This design was run with modified .lib files in place of the original ASAP7 PDK's. Gate delays, capacitances and power were changed (see the excerpt below), so these are not the results of the original ASAP7. The PDK's .lef, .gds and wire RC files are unchanged.

--- config.mk ---
export PLATFORM = asap7
export DESIGN_NAME = hls_macc_0_collect
export DESIGN_NICKNAME = d
export VERILOG_FILES = /design/src/rtl/hls_macc_pkg.sv /design/src/rtl/hls_macc_res_fifo.sv /design/src/rtl/hls_macc_0_collect.sv
export SDC_FILE = /design/constraint.sdc
export NUM_CORES = 1
export LEC_CHECK = 0
export ABC_AREA = 1
export BC_NLDM_LIB_FILES = /design/modified/asap7sc7p5t_AO_RVT_FF_nldm_211120.lib /design/modified/asap7sc7p5t_INVBUF_RVT_FF_nldm_220122.lib /design/modified/asap7sc7p5t_OA_RVT_FF_nldm_211120.lib /design/modified/asap7sc7p5t_SIMPLE_RVT_FF_nldm_211120.lib /design/modified/asap7sc7p5t_SEQ_RVT_FF_nldm_220123.lib
export BUFFER_PORTS_ARGS = -buffer_cell BUFx4_ASAP7_75t_R
export CAP_MARGIN = 20
export CORE_ASPECT_RATIO = 1.25
export CORE_MARGIN = 1
export CORE_UTILIZATION = 35
export CORNER = BC
export CTS_CLUSTER_SIZE = 14
export DETAILED_ROUTE_END_ITERATION = 12
export SKIP_LAST_GASP = 1
export SYNTH_ARGS = -nofsm -noshare
export SYNTH_HDL_FRONTEND = slang
export SYNTH_HIERARCHICAL = 1
export SYNTH_MINIMUM_KEEP_SIZE = 0
export SYNTH_SLANG_ARGS = --single-unit
--- constraint.sdc ---
# times in ps, capacitances in fF
create_clock -name ap_clk -period 652 [get_ports ap_clk]
set_input_delay 65.2 -clock ap_clk [delete_from_list [all_inputs] [get_ports ap_clk]]
set_output_delay 65.2 -clock ap_clk [all_outputs]
set_load 2 [all_outputs]
--- src/rtl/hls_macc_pkg.sv ---
// Shared definitions for the macc result collector: field layout, frame entry
// format and the frame-assembly state encoding.
package hls_macc_pkg;

  localparam int FIELD_W = 32;
  localparam int FRAME_W = 96;
  localparam int A_LSB   = 0;
  localparam int B_LSB   = 32;
  localparam int C_LSB   = 64;
  localparam int ENTRY_W = FRAME_W + 1;

  typedef enum logic {
    ST_IDLE = 1'b0,
    ST_PART = 1'b1
  } state_e;

  // One buffered result: error flag above the 96-bit payload.
  typedef struct packed {
    logic               err;
    logic [FRAME_W-1:0] data;
  } entry_t;

endpackage

--- src/rtl/hls_macc_res_fifo.sv ---
// First-word-fall-through result FIFO; the head entry is presented whenever
// the FIFO holds at least one entry.
module hls_macc_res_fifo #(
  parameter int DEPTH = 4,
  parameter int WIDTH = 97
) (
  input  logic                   clk,
  input  logic                   rst_n,
  input  logic                   push,
  input  logic                   pop,
  input  logic [WIDTH-1:0]       din,
  output logic                   accepted,
  output logic                   valid,
  output logic [WIDTH-1:0]       dout,
  output logic [$clog2(DEPTH):0] level
);

  localparam int AW = $clog2(DEPTH);
  localparam int LW = AW + 1;

  logic [WIDTH-1:0] mem_q [DEPTH];
  logic [AW-1:0]    wr_ptr_q, wr_ptr_d;
  logic [AW-1:0]    rd_ptr_q, rd_ptr_d;
  logic [LW-1:0]    count_q, count_d;
  logic             pop_ok;

  // A pop frees a slot in the same cycle, so a full FIFO still takes a push.
  always_comb begin
    pop_ok   = pop && (count_q != '0);
    accepted = push && ((count_q != LW'(DEPTH)) || pop_ok);
    wr_ptr_d = accepted ? wr_ptr_q + 1'b1 : wr_ptr_q;
    rd_ptr_d = pop_ok ? rd_ptr_q + 1'b1 : rd_ptr_q;
    count_d  = count_q + LW'(accepted) - LW'(pop_ok);
  end

  always_ff @(posedge clk or negedge rst_n) begin
    if (!rst_n) begin
      wr_ptr_q <= '0;
      rd_ptr_q <= '0;
      count_q  <= '0;
    end else begin
      wr_ptr_q <= wr_ptr_d;
      rd_ptr_q <= rd_ptr_d;
      count_q  <= count_d;
    end
  end

  // NOTE: storage is deliberately not reset; count_q alone decides what is valid.
  always_ff @(posedge clk) begin
    if (accepted) mem_q[wr_ptr_q] <= din;
  end

  assign valid = (count_q != '0);
  assign dout  = valid ? mem_q[rd_ptr_q] : '0;
  assign level = count_q;

endmodule

--- src/rtl/hls_macc_0_collect.sv ---
// Collects the three macc result fields into 96-bit frames, zero-filling
// fields still missing at ap_done, and buffers frames for a downstream consumer.
module hls_macc_0_collect
  import hls_macc_pkg::*;
#(
  parameter int FIFO_DEPTH = 4,
  parameter int CNT_W      = 16
) (
  input  logic                        ap_clk,
  input  logic                        ap_rst_n,
  input  logic                        ap_done,
  input  logic [31:0]                 out13,
  input  logic                        out13_ap_vld,
  input  logic [31:0]                 out30_o,
  input  logic                        out30_o_ap_vld,
  input  logic [31:0]                 out31,
  input  logic                        out31_ap_vld,
  output logic                        m_valid,
  input  logic                        m_ready,
  output logic [95:0]                 m_data,
  output logic                        m_err,
  output logic [$clog2(FIFO_DEPTH):0] fifo_level,
  output logic                        overflow,
  input  logic                        clr_overflow,
  output logic [CNT_W-1:0]            txn_count
);

  state_e             state_q, state_d;
  logic [2:0]         flags_q, flags_d;
  logic [FIELD_W-1:0] cap_a_q, cap_a_d;
  logic [FIELD_W-1:0] cap_b_q, cap_b_d;
  logic [FIELD_W-1:0] cap_c_q, cap_c_d;
  logic               overflow_q, overflow_d;
  logic [CNT_W-1:0]   txn_count_q, txn_count_d;

  logic [2:0]         stb;
  logic [2:0]         held;
  logic [2:0]         seen;
  logic               push_evt;
  logic               accepted;
  entry_t             frame;
  entry_t             head;

  assign stb = {out31_ap_vld, out30_o_ap_vld, out13_ap_vld};

  always_ff @(posedge ap_clk or negedge ap_rst_n) begin
    if (!ap_rst_n) state_q <= ST_IDLE;
    else           state_q <= state_d;
  end

  // NOTE: every always_comb output gets a default first so no path infers a latch.
  always_comb begin
    state_d = state_q;
    if (push_evt)  state_d = ST_IDLE;
    else if (|stb) state_d = ST_PART;
  end

  // Fields strobed this cycle count toward completion alongside the held flags.
  always_comb begin
    held     = (state_q == ST_PART) ? flags_q : 3'b000;
    seen     = held | stb;
    push_evt = (&seen) | (ap_done & (|seen));
    frame    = '0;
    frame.err = ~(&seen);
    frame.data[A_LSB +: FIELD_W] = stb[0] ? out13   : (held[0] ? cap_a_q : '0);
    frame.data[B_LSB +: FIELD_W] = stb[1] ? out30_o : (held[1] ? cap_b_q : '0);
    frame.data[C_LSB +: FIELD_W] = stb[2] ? out31   : (held[2] ? cap_c_q : '0);
  end

  always_comb begin
    flags_d     = push_evt ? 3'b000 : seen;
    cap_a_d     = stb[0] ? out13   : cap_a_q;
    cap_b_d     = stb[1] ? out30_o : cap_b_q;
    cap_c_d     = stb[2] ? out31   : cap_c_q;
    txn_count_d = txn_count_q + CNT_W'(accepted);
    overflow_d  = overflow_q;
    // A drop in the same cycle as a clear leaves the flag set.
    if (push_evt && !accepted) overflow_d = 1'b1;
    else if (clr_overflow)     overflow_d = 1'b0;
  end

  always_ff @(posedge ap_clk or negedge ap_rst_n) begin
    if (!ap_rst_n) begin
      flags_q     <= '0;
      cap_a_q     <= '0;
      cap_b_q     <= '0;
      cap_c_q     <= '0;
      overflow_q  <= 1'b0;
      txn_count_q <= '0;
    end else begin
      flags_q     <= flags_d;
      cap_a_q     <= cap_a_d;
      cap_b_q     <= cap_b_d;
      cap_c_q     <= cap_c_d;
      overflow_q  <= overflow_d;
      txn_count_q <= txn_count_d;
    end
  end

  hls_macc_res_fifo #(
    .DEPTH (FIFO_DEPTH),
    .WIDTH (ENTRY_W)
  ) u_res_fifo (
    .clk      (ap_clk),
    .rst_n    (ap_rst_n),
    .push     (push_evt),
    .pop      (m_ready),
    .din      (frame),
    .accepted (accepted),
    .valid    (m_valid),
    .dout     (head),
    .level    (fifo_level)
  );

  assign m_data    = head.data;
  assign m_err     = head.err;
  assign overflow  = overflow_q;
  assign txn_count = txn_count_q;

endmodule

--- asap7_excerpts/config.mk ---
# Excerpt of asap7/config.mk
# A value set with ?= is a default, which the design's own settings replace.
export DONT_USE_CELLS          = *x1p*_ASAP7* *xp*_ASAP7*
export DONT_USE_CELLS          += SDF* ICG*
export MIN_ROUTING_LAYER       ?= M2
export MIN_CLK_ROUTING_LAYER   ?= M4
export MAX_ROUTING_LAYER       ?= M7
--- asap7_excerpts/tech.lef ---
# Excerpt of asap7/lef/asap7_tech_1x_201209.lef
LAYER M1
  TYPE ROUTING ;
  DIRECTION VERTICAL ;
  PITCH 0.036 ;
  WIDTH 0.018 ;
END M1
LAYER M2
  TYPE ROUTING ;
  DIRECTION HORIZONTAL ;
  WIDTH 0.018 ;
  PITCH 0.045 0.036 ;
END M2
LAYER M3
  TYPE ROUTING ;
  DIRECTION VERTICAL ;
  PITCH 0.036 ;
  WIDTH 0.018 ;
END M3
LAYER M4
  TYPE ROUTING ;
  DIRECTION HORIZONTAL ;
  PITCH 0.048 ;
  WIDTH 0.024 ;
END M4
LAYER M5
  TYPE ROUTING ;
  DIRECTION VERTICAL ;
  PITCH 0.048 ;
  WIDTH 0.024 ;
END M5
LAYER M6
  TYPE ROUTING ;
  DIRECTION HORIZONTAL ;
  PITCH 0.064 ;
  WIDTH 0.032 ;
END M6
LAYER M7
  TYPE ROUTING ;
  DIRECTION VERTICAL ;
  PITCH 0.064 ;
  WIDTH 0.032 ;
  TYPE ROUTING ;
  DIRECTION VERTICAL ;
END M7
# Excerpt of asap7/lef/asap7sc7p5t_28_R_1x_220121a.lef
SITE asap7sc7p5t
  CLASS CORE ;
  SIZE 0.054 BY 0.270 ;
END asap7sc7p5t
--- asap7_excerpts/setRC.tcl ---
# Excerpt of asap7/setRC.tcl
# Resistance in kohm and capacitance in fF, per um of wire. Final timing uses extracted values instead.
set_layer_rc -layer M2 -resistance 4.62311E-02 -capacitance 1.84542E-01
set_layer_rc -layer M3 -resistance 3.63251E-02 -capacitance 1.53955E-01
set_layer_rc -layer M4 -resistance 2.03083E-02 -capacitance 1.89434E-01
set_layer_rc -layer M5 -resistance 1.93005E-02 -capacitance 1.71593E-01
set_layer_rc -layer M6 -resistance 1.18619E-02 -capacitance 1.76146E-01
set_layer_rc -layer M7 -resistance 1.25311E-02 -capacitance 1.47030E-01
set_wire_rc -signal -resistance 3.23151E-02 -capacitance 1.73323E-01
set_wire_rc -clock -resistance 5.13971E-02 -capacitance 1.44549E-01
--- asap7_excerpts/modified/cells.lib ---
/* modified .lib (not the original values) */
/* Excerpt of the modified library that the flow read. Cells: for some kinds of gate, the type with
   the most instances after synthesis (run 1). It also covers part of the worst setup path after
   layout (run 1). Some of that path's arcs have their delay table, with only the index points near
   the path's slews and loads. Where several tables fit an arc's edges, the slowest sets its delay;
   tables that set no delay on this path are left out. Further tables are examples, with their first
   few index points only. All files have the units and conditions of the first. Other cells,
   attributes and tables are omitted. */
/* /design/modified/asap7sc7p5t_AO_RVT_FF_nldm_211120.lib (modified) */
library (asap7sc7p5t_AO_RVT_FF_nldm_211120) {
  delay_model : table_lookup;
  capacitive_load_unit (1,ff);
  leakage_power_unit : "1pW";
  time_unit : "1ps";
  voltage_unit : "1V";
  nom_voltage : 0.77;
  lu_table_template (delay_template_7x7_x1) {
    variable_1 : input_net_transition;
    variable_2 : total_output_net_capacitance;
  }
  power_lut_template (power_template_7x7_x1) {
    variable_1 : input_transition_time;
    variable_2 : total_output_net_capacitance;
  }
  cell (AO21x1_ASAP7_75t_R) {
    area : 0.08748;
    leakage_power () {
      value : 87.7562;
    }
    pin (Y) {
      direction : output;
      function : "(A1 * A2) + (B)";
      timing () {
        related_pin : "B";
        timing_sense : positive_unate;
        timing_type : combinational;
        when : "(!A1 * A2)";
        cell_fall (delay_template_7x7_x1) {
          index_1 ("10, 20, 40, 80, 160, 320");
          index_2 ("0.72, 1.44, 2.88");
          values ( \
            "15.1347, 17.1883, 20.7426", \
            "17.0979, 19.172, 22.7477", \
            "20.1296, 22.2829, 25.9322", \
            "24.6571, 26.9135, 30.6842", \
            "31.7446, 34.2145, 38.1496", \
            "42.5725, 45.2915, 49.6198" \
          );
        }
      }
      internal_power () {
        related_pin : "B";
        when : "(!A1 * !A2)";
        rise_power (power_template_7x7_x1) {
          index_1 ("5, 10");
          index_2 ("0.72, 1.44, 2.88");
          values ( \
            "0.170651, 0.17868, 0.185642", \
            "0.162457, 0.169063, 0.17627" \
          );
        }
      }
    }
    pin (A1) {
      direction : input;
      capacitance : 0.731609;
    }
    pin (A2) {
      direction : input;
      capacitance : 0.748324;
    }
    pin (B) {
      direction : input;
      capacitance : 0.748666;
    }
  }
  cell (AOI21x1_ASAP7_75t_R) {
    area : 0.11664;
    pin (Y) {
      direction : output;
      function : "(!A1 * !B) + (!A2 * !B)";
      timing () {
        related_pin : "A2";
        timing_sense : negative_unate;
        timing_type : combinational;
        cell_rise (delay_template_7x7_x1) {
          index_1 ("10, 20");
          index_2 ("1.44, 2.88");
          values ( \
            "10.023, 13.4992", \
            "11.9992, 15.7571" \
          );
        }
      }
    }
    pin (A1) {
      direction : input;
      capacitance : 1.46295;
    }
    pin (A2) {
      direction : input;
      capacitance : 1.28593;
    }
    pin (B) {
      direction : input;
      capacitance : 1.46511;
    }
  }
}
/* /design/modified/asap7sc7p5t_INVBUF_RVT_FF_nldm_220122.lib (modified) */
library (asap7sc7p5t_INVBUF_RVT_FF_nldm_211120) {
  lu_table_template (delay_template_7x7_x1) {
    variable_1 : input_net_transition;
    variable_2 : total_output_net_capacitance;
  }
  cell (BUFx2_ASAP7_75t_R) {
    area : 0.0729;
    leakage_power () {
      value : 57.4059;
    }
    pin (Y) {
      direction : output;
      function : "A";
    }
    pin (A) {
      direction : input;
      capacitance : 0.640517;
    }
  }
  cell (BUFx4_ASAP7_75t_R) {
    area : 0.10206;
    pin (Y) {
      direction : output;
      function : "A";
      timing () {
        related_pin : "A";
        timing_sense : positive_unate;
        timing_type : combinational;
        cell_rise (delay_template_7x7_x1) {
          index_1 ("20, 40, 80, 160");
          index_2 ("2.88, 5.76");
          values ( \
            "34.1402, 38.1343", \
            "41.9603, 46.0188", \
            "52.5107, 56.7958", \
            "65.8719, 70.5717" \
          );
        }
      }
    }
    pin (A) {
      direction : input;
      capacitance : 0.645982;
    }
  }
  cell (BUFx6f_ASAP7_75t_R) {
    area : 0.1458;
    pin (Y) {
      direction : output;
      function : "A";
      timing () {
        related_pin : "A";
        timing_sense : positive_unate;
        timing_type : combinational;
        cell_fall (delay_template_7x7_x1) {
          index_1 ("80, 160");
          index_2 ("46.08, 92.16");
          values ( \
            "70.1329, 97.7295", \
            "84.34, 111.761" \
          );
        }
      }
    }
    pin (A) {
      direction : input;
      capacitance : 1.47981;
    }
  }
  cell (INVx1_ASAP7_75t_R) {
    area : 0.04374;
    leakage_power () {
      value : 16.3081;
    }
    pin (Y) {
      direction : output;
      function : "!A";
    }
    pin (A) {
      direction : input;
      capacitance : 0.683716;
    }
  }
  cell (INVx3_ASAP7_75t_R) {
    area : 0.0729;
    pin (Y) {
      direction : output;
      function : "!A";
      timing () {
        related_pin : "A";
        timing_sense : negative_unate;
        timing_type : combinational;
        cell_fall (delay_template_7x7_x1) {
          index_1 ("40, 80, 160");
          index_2 ("23.04, 46.08");
          values ( \
            "43.1223, 66.6635", \
            "56.1709, 84.1867", \
            "73.3367, 110.247" \
          );
        }
      }
    }
    pin (A) {
      direction : input;
      capacitance : 1.95945;
    }
  }
}
/* /design/modified/asap7sc7p5t_OA_RVT_FF_nldm_211120.lib (modified) */
library (asap7sc7p5t_OA_RVT_FF_nldm_211120) {
  lu_table_template (delay_template_7x7_x1) {
    variable_1 : input_net_transition;
    variable_2 : total_output_net_capacitance;
  }
  power_lut_template (power_template_7x7_x1) {
    variable_1 : input_transition_time;
    variable_2 : total_output_net_capacitance;
  }
  cell (OAI21x1_ASAP7_75t_R) {
    area : 0.11664;
    leakage_power () {
      value : 76.9227;
    }
    pin (Y) {
      direction : output;
      function : "(!A1 * !A2) + (!B)";
      timing () {
        related_pin : "A1";
        timing_sense : negative_unate;
        timing_type : combinational;
        cell_rise (delay_template_7x7_x1) {
          index_1 ("5, 10");
          index_2 ("0.72, 1.44");
          values ( \
            "8.53899, 10.6848", \
            "10.2251, 12.3372" \
          );
        }
      }
      internal_power () {
        related_pin : "B";
        when : "(!A1 * A2)";
        rise_power (power_template_7x7_x1) {
          index_1 ("5, 10");
          index_2 ("0.72, 1.44");
          values ( \
            "0.524547, 0.53469", \
            "0.512396, 0.518516" \
          );
        }
      }
    }
    pin (A1) {
      direction : input;
      capacitance : 1.35074;
    }
    pin (A2) {
      direction : input;
      capacitance : 1.17602;
    }
    pin (B) {
      direction : input;
      capacitance : 1.50299;
    }
  }
}
/* /design/modified/asap7sc7p5t_SIMPLE_RVT_FF_nldm_211120.lib (modified) */
library (asap7sc7p5t_SIMPLE_RVT_FF_nldm_250407) {
  lu_table_template (delay_template_7x7) {
    variable_1 : input_net_transition;
    variable_2 : total_output_net_capacitance;
  }
  cell (AND2x2_ASAP7_75t_R) {
    area : 0.08748;
    cell_leakage_power : 50.2642;
    leakage_power () {
      value : 50.2642;
    }
    pin (Y) {
      direction : output;
      function : "(A * B)";
      timing () {
        related_pin : "A";
        timing_sense : positive_unate;
        timing_type : combinational;
        cell_rise (delay_template_7x7) {
          index_1 ("5, 10");
          index_2 ("1.44, 2.88");
          values ( \
            "16.7122, 19.5738", \
            "17.8277, 20.6866" \
          );
        }
      }
    }
    pin (A) {
      direction : input;
      capacitance : 0.492008;
    }
    pin (B) {
      direction : input;
      capacitance : 0.502;
    }
  }
  cell (FAx1_ASAP7_75t_R) {
    area : 0.20412;
    cell_leakage_power : 113.435;
    leakage_power () {
      value : 113.435;
    }
    pin (CON) {
      direction : output;
      function : "(!A * !B) + (!A * !CI) + (!B * !CI)";
      timing () {
        related_pin : "A";
        timing_sense : negative_unate;
        timing_type : combinational;
        cell_rise (delay_template_7x7) {
          index_1 ("5, 10, 20");
          index_2 ("0.72, 1.44, 2.88");
          values ( \
            "13.9056, 17.6477, 25.0497", \
            "15.2464, 19.0011, 26.425", \
            "17.699, 21.4535, 28.8961" \
          );
        }
      }
    }
    pin (SN) {
      direction : output;
      function : "(A * B * !CI) + (A * !B * CI) + (!A * B * CI) + (!A * !B * !CI)";
    }
    pin (A) {
      direction : input;
      capacitance : 2.47237;
    }
    pin (B) {
      direction : input;
      capacitance : 2.7128;
    }
    pin (CI) {
      direction : input;
      capacitance : 1.99806;
    }
  }
  cell (NAND2x1_ASAP7_75t_R) {
    area : 0.08748;
    cell_leakage_power : 59.1485;
    leakage_power () {
      value : 59.1485;
    }
    pin (Y) {
      direction : output;
      function : "(!A) + (!B)";
      timing () {
        related_pin : "A";
        timing_sense : negative_unate;
        timing_type : combinational;
        cell_rise (delay_template_7x7) {
          index_1 ("5, 10");
          index_2 ("0.72, 1.44, 2.88");
          values ( \
            "8.37534, 10.5378, 14.7412", \
            "10.1455, 12.3209, 16.5529" \
          );
        }
      }
    }
    pin (A) {
      direction : input;
      capacitance : 1.29478;
    }
    pin (B) {
      direction : input;
      capacitance : 1.29666;
    }
  }
  cell (NOR2x1_ASAP7_75t_R) {
    area : 0.08748;
    cell_leakage_power : 25.6888;
    leakage_power () {
      value : 25.6888;
    }
    pin (Y) {
      direction : output;
      function : "(!A * !B)";
      timing () {
        related_pin : "A";
        timing_sense : negative_unate;
        timing_type : combinational;
        cell_rise (delay_template_7x7) {
          index_1 ("5, 10");
          index_2 ("0.72, 1.44, 2.88");
          values ( \
            "11.4636, 14.6553, 20.8977", \
            "13.5227, 16.8162, 23.0899" \
          );
        }
      }
    }
    pin (A) {
      direction : input;
      capacitance : 1.20928;
    }
    pin (B) {
      direction : input;
      capacitance : 1.22565;
    }
  }
  cell (OR4x1_ASAP7_75t_R) {
    area : 0.10206;
    cell_leakage_power : 60.7782;
    leakage_power () {
      value : 60.7782;
    }
    pin (Y) {
      direction : output;
      function : "(A) + (B) + (C) + (D)";
      timing () {
        related_pin : "A";
        timing_sense : positive_unate;
        timing_type : combinational;
        cell_rise (delay_template_7x7) {
          index_1 ("5, 10, 20");
          index_2 ("0.72, 1.44");
          values ( \
            "14.0967, 17.0073", \
            "16.1109, 19.025", \
            "18.8874, 21.8596" \
          );
        }
      }
    }
    pin (A) {
      direction : input;
      capacitance : 0.768608;
    }
    pin (B) {
      direction : input;
      capacitance : 0.717965;
    }
    pin (C) {
      direction : input;
      capacitance : 0.716431;
    }
    pin (D) {
      direction : input;
      capacitance : 0.737618;
    }
  }
  cell (TIEHIx1_ASAP7_75t_R) {
    area : 0.04374;
    cell_leakage_power : 0.527556;
    leakage_power () {
      value : 0.527556;
    }
    pin (H) {
      direction : output;
      function : "1";
    }
  }
  cell (XOR2x2_ASAP7_75t_R) {
    area : 0.16038;
    cell_leakage_power : 152.988;
    leakage_power () {
      value : 152.988;
    }
    pin (Y) {
      direction : output;
      function : "(A * !B) + (!A * B)";
      timing () {
        related_pin : "A";
        timing_sense : non_unate;
        timing_type : combinational;
        cell_rise (delay_template_7x7) {
          index_1 ("5, 10, 20");
          index_2 ("1.44, 2.88, 5.76");
          values ( \
            "34.2675, 38.1026, 44.6312", \
            "36.4442, 40.2855, 46.8127", \
            "40.2299, 44.0743, 50.6056" \
          );
        }
      }
    }
    pin (A) {
      direction : input;
      capacitance : 1.05558;
    }
    pin (B) {
      direction : input;
      capacitance : 1.14664;
    }
  }
}
/* /design/modified/asap7sc7p5t_SEQ_RVT_FF_nldm_220123.lib (modified) */
library (asap7sc7p5t_SEQ_RVT_FF_nldm_220123) {
  lu_table_template (delay_template_7x7) {
    variable_1 : input_net_transition;
    variable_2 : total_output_net_capacitance;
  }
  power_lut_template (passive_power_template_7x1) {
    variable_1 : input_transition_time;
  }
  cell (DFFASRHQNx1_ASAP7_75t_R) {
    area : 0.37908;
    pin (QN) {
      direction : output;
      function : "IQN";
      timing () {
        related_pin : "CLK";
        timing_sense : non_unate;
        timing_type : rising_edge;
        cell_rise (delay_template_7x7) {
          index_1 ("10, 20");
          index_2 ("23.04, 46.08");
          values ( \
            "99.4907, 157.169", \
            "102.06, 159.751" \
          );
        }
      }
    }
    pin (CLK) {
      direction : input;
      capacitance : 0.472963;
    }
    pin (D) {
      direction : input;
      capacitance : 0.586023;
    }
    pin (RESETN) {
      direction : input;
      capacitance : 0.754734;
    }
    pin (SETN) {
      direction : input;
      capacitance : 1.09459;
    }
    ff (IQN,IQNN) {
      clear : "!SETN";
      clocked_on : "CLK";
      next_state : "!D";
      preset : "!RESETN";
    }
  }
  cell (DFFHQNx1_ASAP7_75t_R) {
    area : 0.2916;
    leakage_power () {
      value : 123.572;
    }
    pin (QN) {
      direction : output;
      function : "IQN";
    }
    pin (CLK) {
      direction : input;
      capacitance : 0.490689;
      internal_power () {
        when : "(!D * !QN)";
        fall_power (passive_power_template_7x1) {
          index_1 ("5, 10");
          values ( \
            "0.839429, 0.832653" \
          );
        }
      }
    }
    pin (D) {
      direction : input;
      capacitance : 0.584069;
    }
    ff (IQN,IQNN) {
      clocked_on : "CLK";
      next_state : "!D";
    }
  }
}
Results with the modified .lib:
# --- Word-level counts from Yosys, hierarchy flattened ---
# Memories as Yosys holds them, arrays and structs flattened.
# Index checks and enable logic that the tools add are counted.
classes:
  addsub: 5
  n_mul: 0
  n_div: 0
  order_cmp: 0
  eq_ne: 1
  n_shift: 0
  muxes: 15
  bitwise_logic: 4
  n_reduce_logical: 11
op_table:
  columns: ["op", "count"]
  rows:
  - ["$mux 32", 6]
  - ["$mux 97", 1]
  - ["$add 16x1->16", 1]
  - ["$mux 1", 6]
  - ["$mux 3", 2]
  - ["$reduce_or 3->1", 2]
  - ["$add 2x1->2 const B", 2]
  - ["$reduce_bool 2->1", 2]
  - ["$add 3x1->3", 1]
  - ["$logic_and 1x1->1", 3]
  - ["$ne 3x3->1 const B", 1]
  - ["$or 3x3->3", 1]
  - ["$reduce_and 3->1", 1]
  - ["$reduce_bool 3->1", 1]
  - ["$sub 3x1->3", 1]
  - ["$and 1x1->1", 1]
  - ["$logic_not 1->1", 1]
  - ["$logic_or 1x1->1", 1]
  - ["$not 1->1", 1]
  - ["$or 1x1->1", 1]
totals:
  reg_bits: 124
  latch_bits: 0
  mem_bits_rw: 388
  romBits: 0
  out_inout_bits: 118
  elab_cells: 47
  n_memories: 1
mem_list:
  columns: ["memory", "words", "word_bits", "read_ports", "rd_ports_with_merged_regs", "write_ports", "line_no", "text"]
  rows:
  - ["u_res_fifo.mem_q", 4, 97, 1, 0, 1, "hls_macc_res_fifo.sv:21", "logic [WIDTH-1:0] mem_q [DEPTH];"]

# --- Depth between registers and ports, before layout ---
# Gate-level depths: netlist (run 1).
logic_depth:
  ltp_word: 9
  ltp_mapped: 18
  ltp_nobuf: 14

# --- By module ---
# The synthesis (run 1) kept the hierarchy.
by_module_without_submodules:
  columns: ["mod", "instances", "cells_per_inst", "area_per_inst_um2"]
  rows:
  - ["hls_macc_res_fifo", 1, 2015, 295.405]
  - ["hls_macc_0_collect", 1, 527, 80.934]

# --- Least setup slack after synthesis (run 1) ---
# Ideal clock, no wire load.
synth_timing:
  kind: "input-to-reg"
  start: "in out30_o_ap_vld"
  end: "reg txn_count_q[11], in the netlist txn_count[11]"
  setup_time_ps: 14.2
  t_arrival_ps: 447.8
  path_slack_ps: 190.0
  cell_stages: 17
  n_path_buf: 5
  path_cell_list: "BUFx6f INVx1 OA21x2 OR3x2 NAND2x2 NAND2x2 INVx2 INVx1 AOI21x1 BUFx6f BUFx4f BUFx4f AND2x4 AND4x1 BUFx6f NAND3x1 XOR2x2"
synth_via:
  elab_chain_len: 6
  elab_cells_between_ends: 7
synth_lines:
  columns: ["element", "line_no", "text"]
  rows:
  - ["from (decl)", "hls_macc_0_collect.sv:15", "input logic out30_o_ap_vld,"]
  - ["$or 3x3->3 *", "hls_macc_0_collect.sv:61", "seen = held | stb;"]
  - ["$reduce_or 3->1", "hls_macc_0_collect.sv:62", "push_evt = (&seen) | (ap_done & (|seen));"]
  - ["$and 1x1->1", "hls_macc_0_collect.sv:62", null]
  - ["$or 1x1->1 *", "hls_macc_0_collect.sv:62", null]
  - ["net push_evt", "hls_macc_0_collect.sv:39", "logic push_evt;"]
  - ["$logic_and 1x1->1 *", "hls_macc_res_fifo.sv:30", "accepted = push && ((count_q != LW'(DEPTH)) || pop_ok);"]
  - ["net accepted", "hls_macc_0_collect.sv:40", "logic accepted;"]
  - ["$add 16x1->16 *", "hls_macc_0_collect.sv:75", "txn_count_d = txn_count_q + CNT_W'(accepted);"]
  - ["net txn_count_d[11]", "hls_macc_0_collect.sv:34", "logic [CNT_W-1:0] txn_count_q, txn_count_d;"]
  - ["to (signal assigned)", "hls_macc_0_collect.sv:96", "txn_count_q <= txn_count_d;"]
  - ["to (decl)", "hls_macc_0_collect.sv:34", null]
# Mark *: on every way through the listed nets, which the timed path passes. The rest lies on a longest branch.
# A chain may end at the register's enable or synchronous reset.

# --- Worst setup path in the final report (run 1) ---
layout_timing:
  start: "reg u_res_fifo.rd_ptr_q[0]"
  end: "out m_data[82]"
layout_via:
  elab_chain_len: 2
layout_lines:
  columns: ["element", "line_no", "text"]
  rows:
  - ["from (decl)", "hls_macc_res_fifo.sv:23", "logic [AW-1:0] rd_ptr_q, rd_ptr_d;"]
  - ["from (signal assigned)", "hls_macc_res_fifo.sv:43", "rd_ptr_q <= rd_ptr_d;"]
  - ["$mem_v2 4x97", null, null]
  - ["$mux 97", "hls_macc_res_fifo.sv:54", "assign dout = valid ? mem_q[rd_ptr_q] : '0;"]
  - ["to (decl)", "hls_macc_0_collect.sv:20", "output logic [95:0] m_data,"]
# No other way between the ends.

# --- Use of the excerpt's cells after synthesis (run 1) ---
synth_cell_usage:
  columns: ["lib_cell", "count", "total_area_um2"]
  rows:
  - ["AO21x1", 682, 59.661]
  - ["OAI21x1", 392, 45.723]
  - ["DFFHQNx1", 388, 113.141]
  - ["BUFx2", 199, 14.507]
  - ["INVx1", 127, 5.555]
  - ["DFFASRHQNx1", 124, 47.006]
  - ["NOR2x1", 106, 9.273]
  - ["AOI21x1", 100, 11.664]
  - ["AND2x2", 74, 6.474]
  - ["XOR2x2", 13, 2.085]
  - ["BUFx6f", 11, 1.604]
  - ["NAND2x1", 10, 0.875]
  - ["OR4x1", 2, 0.204]
  - ["TIEHIx1", 2, 0.087]
  - ["FAx1", 1, 0.204]
  - ["INVx3", 1, 0.073]
  - ["types not in the excerpt (17)", 310, 58.203]
  - ["all cells", 2542, 376.339]

# --- Worst setup path after layout (run 1), arc by arc ---
# With extracted wires. A load is pins plus wire; the timer also models wire resistance, so a delay can differ from the table's value at that load.
layout_path_start:
  kind: "reg-to-output"
  launch_clock_arrival_ps: 115.9
layout_arcs:
  columns: ["lib_cell", "pins", "edge_in_out", "wire_delay_in_ps", "input_slew_ps", "fanout", "load_fF", "arc_delay_ps"]
  rows:
  - ["DFFASRHQNx1", "CLK -> QN", "rise -> rise", 0.0, 15.4, 21, 23.63, 98.7]
  - ["INVx3", "A -> Y", "rise -> fall", 7.8, 149.6, 35, 40.92, 94.1]
  - ["BUFx6f", "A -> Y", "fall -> fall", 6.5, 149.9, 47, 53.50, 68.8]
  - ["AO21x1", "B -> Y", "fall -> fall", 37.5, 141.1, 1, 0.83, 30.4]
  - ["AO21x1", "B -> Y", "fall -> fall", 0.1, 11.6, 1, 1.42, 17.4]
  - ["AOI21x1", "A2 -> Y", "fall -> rise", 0.2, 11.2, 1, 1.93, 11.3]
  - ["BUFx4", "A -> Y", "rise -> rise", 0.4, 48.2, 1, 2.26, 43.2]
layout_capture:
  t_arrival_ps: 532.5
  required_time_ps: 586.8
  path_slack_ps: 54.3

Results with the modified .lib:
==> results of run 1 <==
[state kept, by name (all words and copies together), names as in the netlist]
name	flops
txn_count	16
u_res_fifo/mem_q	388
u_res_fifo/wr_ptr_q	2
cap_a_q	32
state_q	1
cap_c_q	32
cap_b_q	32
flags_q	3
overflow	1
u_res_fifo/level	3
u_res_fifo/rd_ptr_q	2
[layout make-up]
type | instances | area share [%]
tie | 124 | 1.26
inverter | 133 | 1.43
multi-input combinational | 1637 | 44.0
sequential | 512 | 37.3
timing repair buffer | 474 | 10.0
clock buffer | 68 | 3.67
tap | 338 | 2.30
[worst paths after layout]
path / depth (start not counted) / start / slack [ps] / endpoint
min: 3 / ap_rst_n / 7 / cap_a_q[11]$_DFFE_PN0P_
max in group asynchronous: 3 / ap_rst_n / 565 / cap_b_q[30]$_DFFE_PN0P_
max: 6 / u_res_fifo/rd_ptr_q[0]$_DFFE_PN0P_ / 54 / m_data[82]
max reg2reg: 13 / state_q$_DFFE_PN0P_ / 129 / u_res_fifo/mem_q[3][84]$_DFFE_PP_
min reg2reg: 2 / u_res_fifo/mem_q[0][6]$_DFFE_PP_ / 43 / u_res_fifo/mem_q[0][6]$_DFFE_PP_
min in group ap_clk: 4 / out31[29] / 11 / cap_c_q[29]$_DFFE_PN0P_
[kinds of logic after synthesis]
logic type | after synthesis | synth area share [%]
AO/OA/AOI/OAI | 1403 | 44.1
flip-flops | 512 | 42.6
buffers and inverters | 391 | 7.26
AND/OR/NAND/NOR | 216 | 5.29
XOR/XNOR | 17 | 0.732
other | 2 | 0.0232
adder cells (fa/ha/maj) | 1 | 0.0542
[repair_timing]
| action | in CTS | in global routing |
|---|---|---|
| hold buffers | 197 | 0 |
| hold endpoints to repair | 122 | 0 |
| gates resized for setup | 0 | 0 |
[critical path, delay by kind of cell, from the launching register on]
| kind | cells | cell delay (ps) |
|---|---|---|
| buffers and inverters | 3 | 206 |
| flip-flops | 1 | 99 |
| AO/OA/AOI/OAI | 3 | 59 |
[synthesized netlist by cell type]
master         n
NAND2x1       10
BUFx2        199
DFFHQNx1     388
XNOR2x2        2
AND2x2        74
NAND3x2        2
BUFx4f        38
NOR2x1       106
XOR2x1         2
NAND2x2        4
AND3x1         7
INVx3          1
AND3x2         1
BUFx6f        11
BUFx3         10
OR3x2          1
AND2x4         2
DFFASRHQNx1  124
AOI21x1      100
NAND3x1        2
OAI21x1      392
AND4x1         4
OA21x2        34
AO21x1       682
INVx1        127
INVx2          5
AO31x2       194
XOR2x2        13
OR2x2          1
OA211x2        1
OR4x1          2
FAx1           1
TIEHIx1        2
[power by group through the flow]
stage               logic, mW  registers [mW]  clock network, mW
floorplan                3.22            2.50                  0
global placement         4.02            2.54                  0
detailed placement       4.05            2.55                  0
CTS                      4.09            2.50               1.35
global route             4.22            2.52               1.39
finish                   4.08            2.50               1.33
[metal layers]
metal  vias to the layer above  global-route usage, %  part of all wire (%)
M1                        9511                      -                     -
M2                       14800                   20.9                    38
M3                        1320                   20.5                    52
M4                         204                   1.72                   7.3
M5                           0                   1.56                   2.4
M6                           0                      0                     0
M7                           -                      0                     0
==> flow_metrics.py, run 1 <==
metrics = {
    "placed_design": {
        "dp_hpwl_um": 5740,
        "placed_area_um2": 399,
        "port_buffers": 221,
        "place_ws_ps": 85.5,
        "dp.cells": 3021,
        "gp_congestion": 0.554,
    },
    "timing": {
        "timing.fmax_mhz": 1670,
        "slew_violations": 15,
        "finClkSkew_ps": 9.76,
        "layout_min_cycle_time_ps": 598,
        "setup_viol": 0,
        "fin_crit_sh_pct": 91.7,
        "hold_violations": 0,
        "rsz0062_at_grt": "no",
        "timing.setup.tns_ps": 0,
        "fin_hold_ws_ps": 6.97,
        "worst_slew_pin_slew_ps": 326,
        "setup_slack_ps": 54.3,
        "max-slew-margin-rel_pct": -1.79,
    },
    "synth": {
        "seq_area_frac_synth_pct": 42.6,
        "netlist_area_um2": 376,
        "synth_seq_cells": 512,
        "yosysWarningCount": 33,
        "yosys-top-cells-area": "DFFHQNx1 (30%), AO21x1 (16%), DFFASRHQNx1 (12%), OAI21x1 (12%), AO31x2 (12%)",
        "syn_avg_cell_area_um2": 0.148,
        "synth_top_area_share_pct": 30.1,
        "synth_cell_types": 33,
        "syn_inst": 2542,
        "yosysTopAreaCell": "DFFHQNx1",
    },
    "setup_path": {
        "crit_top_cell": "AO21x1",
        "startpoint_type": "register",
        "slowest_stage": "DFFASRHQNx1",
        "crit_type": "reg -> out",
        "cp_max_fo": 47,
        "cp-end-kind": "primary output",
        "crit_required_ps": 587,
        "cp_data_arrival_time_ps": 532,
        "max_stage_delay_ps": 99,
        "path_cells": "INVx3 > BUFx6f > AO21x1 > AO21x1 > AOI21x1 > BUFx4",
    },
    "finish": {
        "fill_cells": 4915,
        "finalNonFillerCells": 3286,
        "final_core_util_pct": 40.2,
        "multi_input_area_um2": 189,
        "seq_area_um2": 160,
        "layout.nets": 3029,
        "final_common_cell": "AO21x1",
        "syn2layout_area_growth_pct": 14.1,
        "layout_common_cells": "AO21x1 (682), OAI21x1 (392), DFFHQNx1 (388), BUFx4 (221), BUFx2 (219)",
        "antenna_cells": 0,
        "drive_gt1_share_pct": 29.8,
        "post-route-cell-area_um2": 429,
    },
    "detailed_routing": {
        "drc": 0,
        "first_pass_iters": 4,
        "drt-total-wl_um": 9470,
        "route.m3.wl_um": 4960,
        "drt-wirelength-per-cell_um": 2.88,
        "via_count": 25800,
        "vias_per_cell": 7.85,
        "wl_m4_um": 692,
        "wl_m2_um": 3590,
        "initialDrtViolationCount": 490,
        "drtAntennaViolNets": 0,
    },
    "clock_tree": {
        "clock_path_buffers": 3,
        "insertion_delay_ps": 117,
        "postCtsSetupBuffers": 0,
        "htreeDepth": 2,
        "cts_root_buffer": "BUFx8",
        "cts_tree": "built",
        "cts_inserted_buffers": 42,
        "cts.sinks": 512,
        "worst_setup_hold_path_clk_slew_ps": 16,
    },
    "power_and_ir_drop": {
        "power.total_mw": 7.91,
        "p_clk_share_pct": 16.9,
        "pwr_density_cell_mw_per_mm2": 18400,
        "combPwrFrac_pct": 51.5,
        "p_leak_nw": 184,
        "peakVddDrop_uv": 9620,
        "net-switching-power_mw": 2.78,
        "p_int_mw": 5.13,
        "seqPwrFrac_pct": 31.6,
        "netSwitchingFraction_pct": 35.2,
    },
    "floorplanning": {
        "die_height_um": 38.7,
        "pin_count": 222,
        "die-area_mm2": 0.00121,
        "core_area_mm2": 0.00107,
        "die_x_um": 31.3,
        "start_util_pct": 35.3,
        "rows": 135,
    },
    "hold_path": {
        "hold_path.class": "in -> async",
    },
    "run_status": {
        "status": "finished with violations",
        "violations": "slew limit",
    },
    "global_routing": {
        "grt_pass1_vias": 24600,
        "grt_pass1_wl_um": 14200,
        "grt_usage_pct": 9.25,
        "grt_max_degree": 109,
        "grt_overflow": 0,
    },
    "job": {
        "maxCapViolCount": 0,
    },
}
No activity file was read; power rests on OpenSTA's default activity.
==> run 2, diff against run 1 <==
Settings changed: REMOVE_ABC_BUFFERS set to 1.
Results with the modified .lib:
==> flow_metrics.py, run 2 (same netlist as run 1, synthesis figures left out) <==
metrics = {
    "run_status": {
        "status": "finished with violations",
        "violations": "slew limit",
    },
    "power_and_ir_drop": {
        "power.total_mw": 7.91,
        "seqPwrFrac_pct": 31.5,
        "pwr_density_cell_mw_per_mm2": 18400,
        "net-switching-power_mw": 2.78,
        "combPwrFrac_pct": 51.9,
        "p_clk_share_pct": 16.6,
        "p_leak_nw": 185,
        "peakVddDrop_uv": 5700,
        "netSwitchingFraction_pct": 35.1,
        "p_int_mw": 5.14,
    },
    "clock_tree": {
        "worst_setup_hold_path_clk_slew_ps": 17,
        "cts.sinks": 512,
        "insertion_delay_ps": 118,
        "cts_tree": "built",
        "post_cts_resize_count": 0,
        "cts_root_buffer": "BUFx8",
        "clock_path_buffers": 3,
        "htreeDepth": 2,
        "cts_inserted_buffers": 42,
    },
    "detailed_routing": {
        "initialDrtViolationCount": 564,
        "top_layer": "M5",
        "route.m3.wl_um": 4760,
        "drt-wirelength-per-cell_um": 2.85,
        "via_count": 25900,
        "first_pass_iters": 5,
        "drtAntennaViolNets": 0,
        "vias_per_cell": 7.86,
        "wl_m4_um": 789,
        "drc": 0,
        "drt-total-wl_um": 9410,
        "wl_m2_um": 3650,
    },
    "floorplanning": {
        "rows": 135,
        "die_x_um": 31.3,
        "start_util_pct": 35.3,
        "core_area_mm2": 0.00107,
        "die-area_mm2": 0.00121,
        "die_height_um": 38.7,
        "pin_count": 222,
    },
    "finish": {
        "antenna_cells": 0,
        "layout.nets": 3043,
        "regMostFlops": "u_res_fifo/mem_q",
        "finalNonFillerCells": 3302,
        "largest_reg_flops": 388,
        "final_common_cell": "AO21x1",
        "multi_input_area_um2": 189,
        "syn2layout_area_growth_pct": 14.5,
        "drive_gt1_share_pct": 30.2,
        "layout_common_cells": "AO21x1 (682), OAI21x1 (392), DFFHQNx1 (388), BUFx2 (235), BUFx4 (221)",
        "seq_area_um2": 160,
        "fill_cells": 4821,
    },
    "placed_design": {
        "dp_hpwl_um": 5600,
        "dp.cells": 3021,
        "port_buffers": 221,
        "gp_congestion": 0.560,
        "place_ws_ps": 122,
    },
    "setup_path": {
        "crit_type": "reg -> out",
        "crit_start": "u_res_fifo/rd_ptr_q[1]$_DFFE_PN0P_",
        "path_cells": "INVx3 > BUFx3 > AO21x1 > AOI21x1 > BUFx4",
        "reg2reg_from": "state_q$_DFFE_PN0P_",
        "startpoint_type": "register",
        "timing.critical_path.to": "m_data[25]",
        "rr_worst_depth": 13,
        "r2r_end": "u_res_fifo/mem_q[2][93]$_DFFE_PP_",
        "cp-end-kind": "primary output",
        "crit_required_ps": 587,
        "slowest_stage": "BUFx3",
        "cp_max_fo": 61,
        "r2r_slack_ps": 160,
        "cp_data_arrival_time_ps": 505,
        "max_stage_delay_ps": 102,
    },
    "timing": {
        "setup_viol": 0,
        "fin_crit_sh_pct": 87.5,
        "finClkSkew_ps": 11.0,
        "hold_violations": 0,
        "slew_violations": 12,
        "timing.setup.tns_ps": 0,
        "layout_min_cycle_time_ps": 570,
        "max-slew-margin-rel_pct": -1.28,
        "rsz0062_at_grt": "no",
        "timing.fmax_mhz": 1750,
        "worst_slew_pin_slew_ps": 324,
        "setup_slack_ps": 81.7,
    },
    "global_routing": {
        "grt_pass1_wl_um": 14100,
        "grt_overflow": 0,
        "grt_max_degree": 112,
        "grt_usage_pct": 9.17,
        "grt_pass1_vias": 24600,
    },
    "job": {
        "maxCapViolCount": 0,
    },
    "hold_path": {
        "hold_path.class": "in -> reg",
    },
}
run 2: changes by cell type in the layout (fill, tap and decap cells not counted), sizes merged:
cell / before / now
BUF: 542 / 557
INV: 133 / 134
run 2: metal layers:
metal  up-vias  global-route usage, %
M1        9541                      -
M2       14800                   21.4
M6           0                      0
M3        1373                   19.5
M5           0                   1.49
M4         180                   2.12
M7           -                      0
run 2: critical path: cells and delay by family (launching register included):
family,cells,cell delay [ps]
flops,1,57
compound gates,2,40
buf+inv,3,192
run 2: layout make-up:
| class | count | share of cell area (%) |
|---|---|---|
| clock buffer | 69 | 3.59 |
| clock inverter | 1 | 0.0237 |
| tie | 124 | 1.26 |
| tap | 338 | 2.29 |
| sequential | 512 | 37.2 |
| multi-input combinational | 1637 | 43.8 |
| timing repair buffer | 488 | 10.4 |
| inverter | 133 | 1.42 |
run 2: worst min-delay path by stage:
stage / to / cells past startpoint / start / slack [ps]
4_1_cts: cap_b_q[4]$_DFFE_PN0P_ / 4 / out30_o[4] / 2
6_report: overflow$_DFFE_PN0P_ / 4 / clr_overflow / 9
3_5_place_dp: u_res_fifo/mem_q[0][81]$_DFFE_PP_ / 2 / u_res_fifo/mem_q[0][81]$_DFFE_PP_ / 43
3_3_place_gp: u_res_fifo/mem_q[0][77]$_DFFE_PP_ / 2 / u_res_fifo/mem_q[0][77]$_DFFE_PP_ / 42
2_1_floorplan: u_res_fifo/mem_q[0][77]$_DFFE_PP_ / 2 / u_res_fifo/mem_q[0][77]$_DFFE_PP_ / 41
5_1_grt: overflow$_DFFE_PN0P_ / 4 / clr_overflow / 0.9
run 2: metrics by stage:
stage                     cell area (µm²)  utilization (%)  hold WS, ps
after CTS                             431             40.4         1.77
after detailed placement              400             37.5         42.9
after floorplan                       360                -         41.2
final                                 431             40.4         9.36
after global placement                400             37.5         42.1
after global routing                  431             40.4        0.916
run 2: what timing repair did:
item                      4_1_cts  5_1_grt
hold endpoints to repair      129        0
setup buffers                   0        0
hold buffers                  211        0
run 2: power by group through the flow:
stage	clock network [mW]	registers [mW]	logic, mW
6_report	1.31	2.49	4.11
5_1_grt	1.37	2.51	4.26
4_1_cts	1.33	2.49	4.12
3_3_place_gp	0	2.53	4.05
3_5_place_dp	0	2.54	4.08
2_1_floorplan	0	2.73	3.31
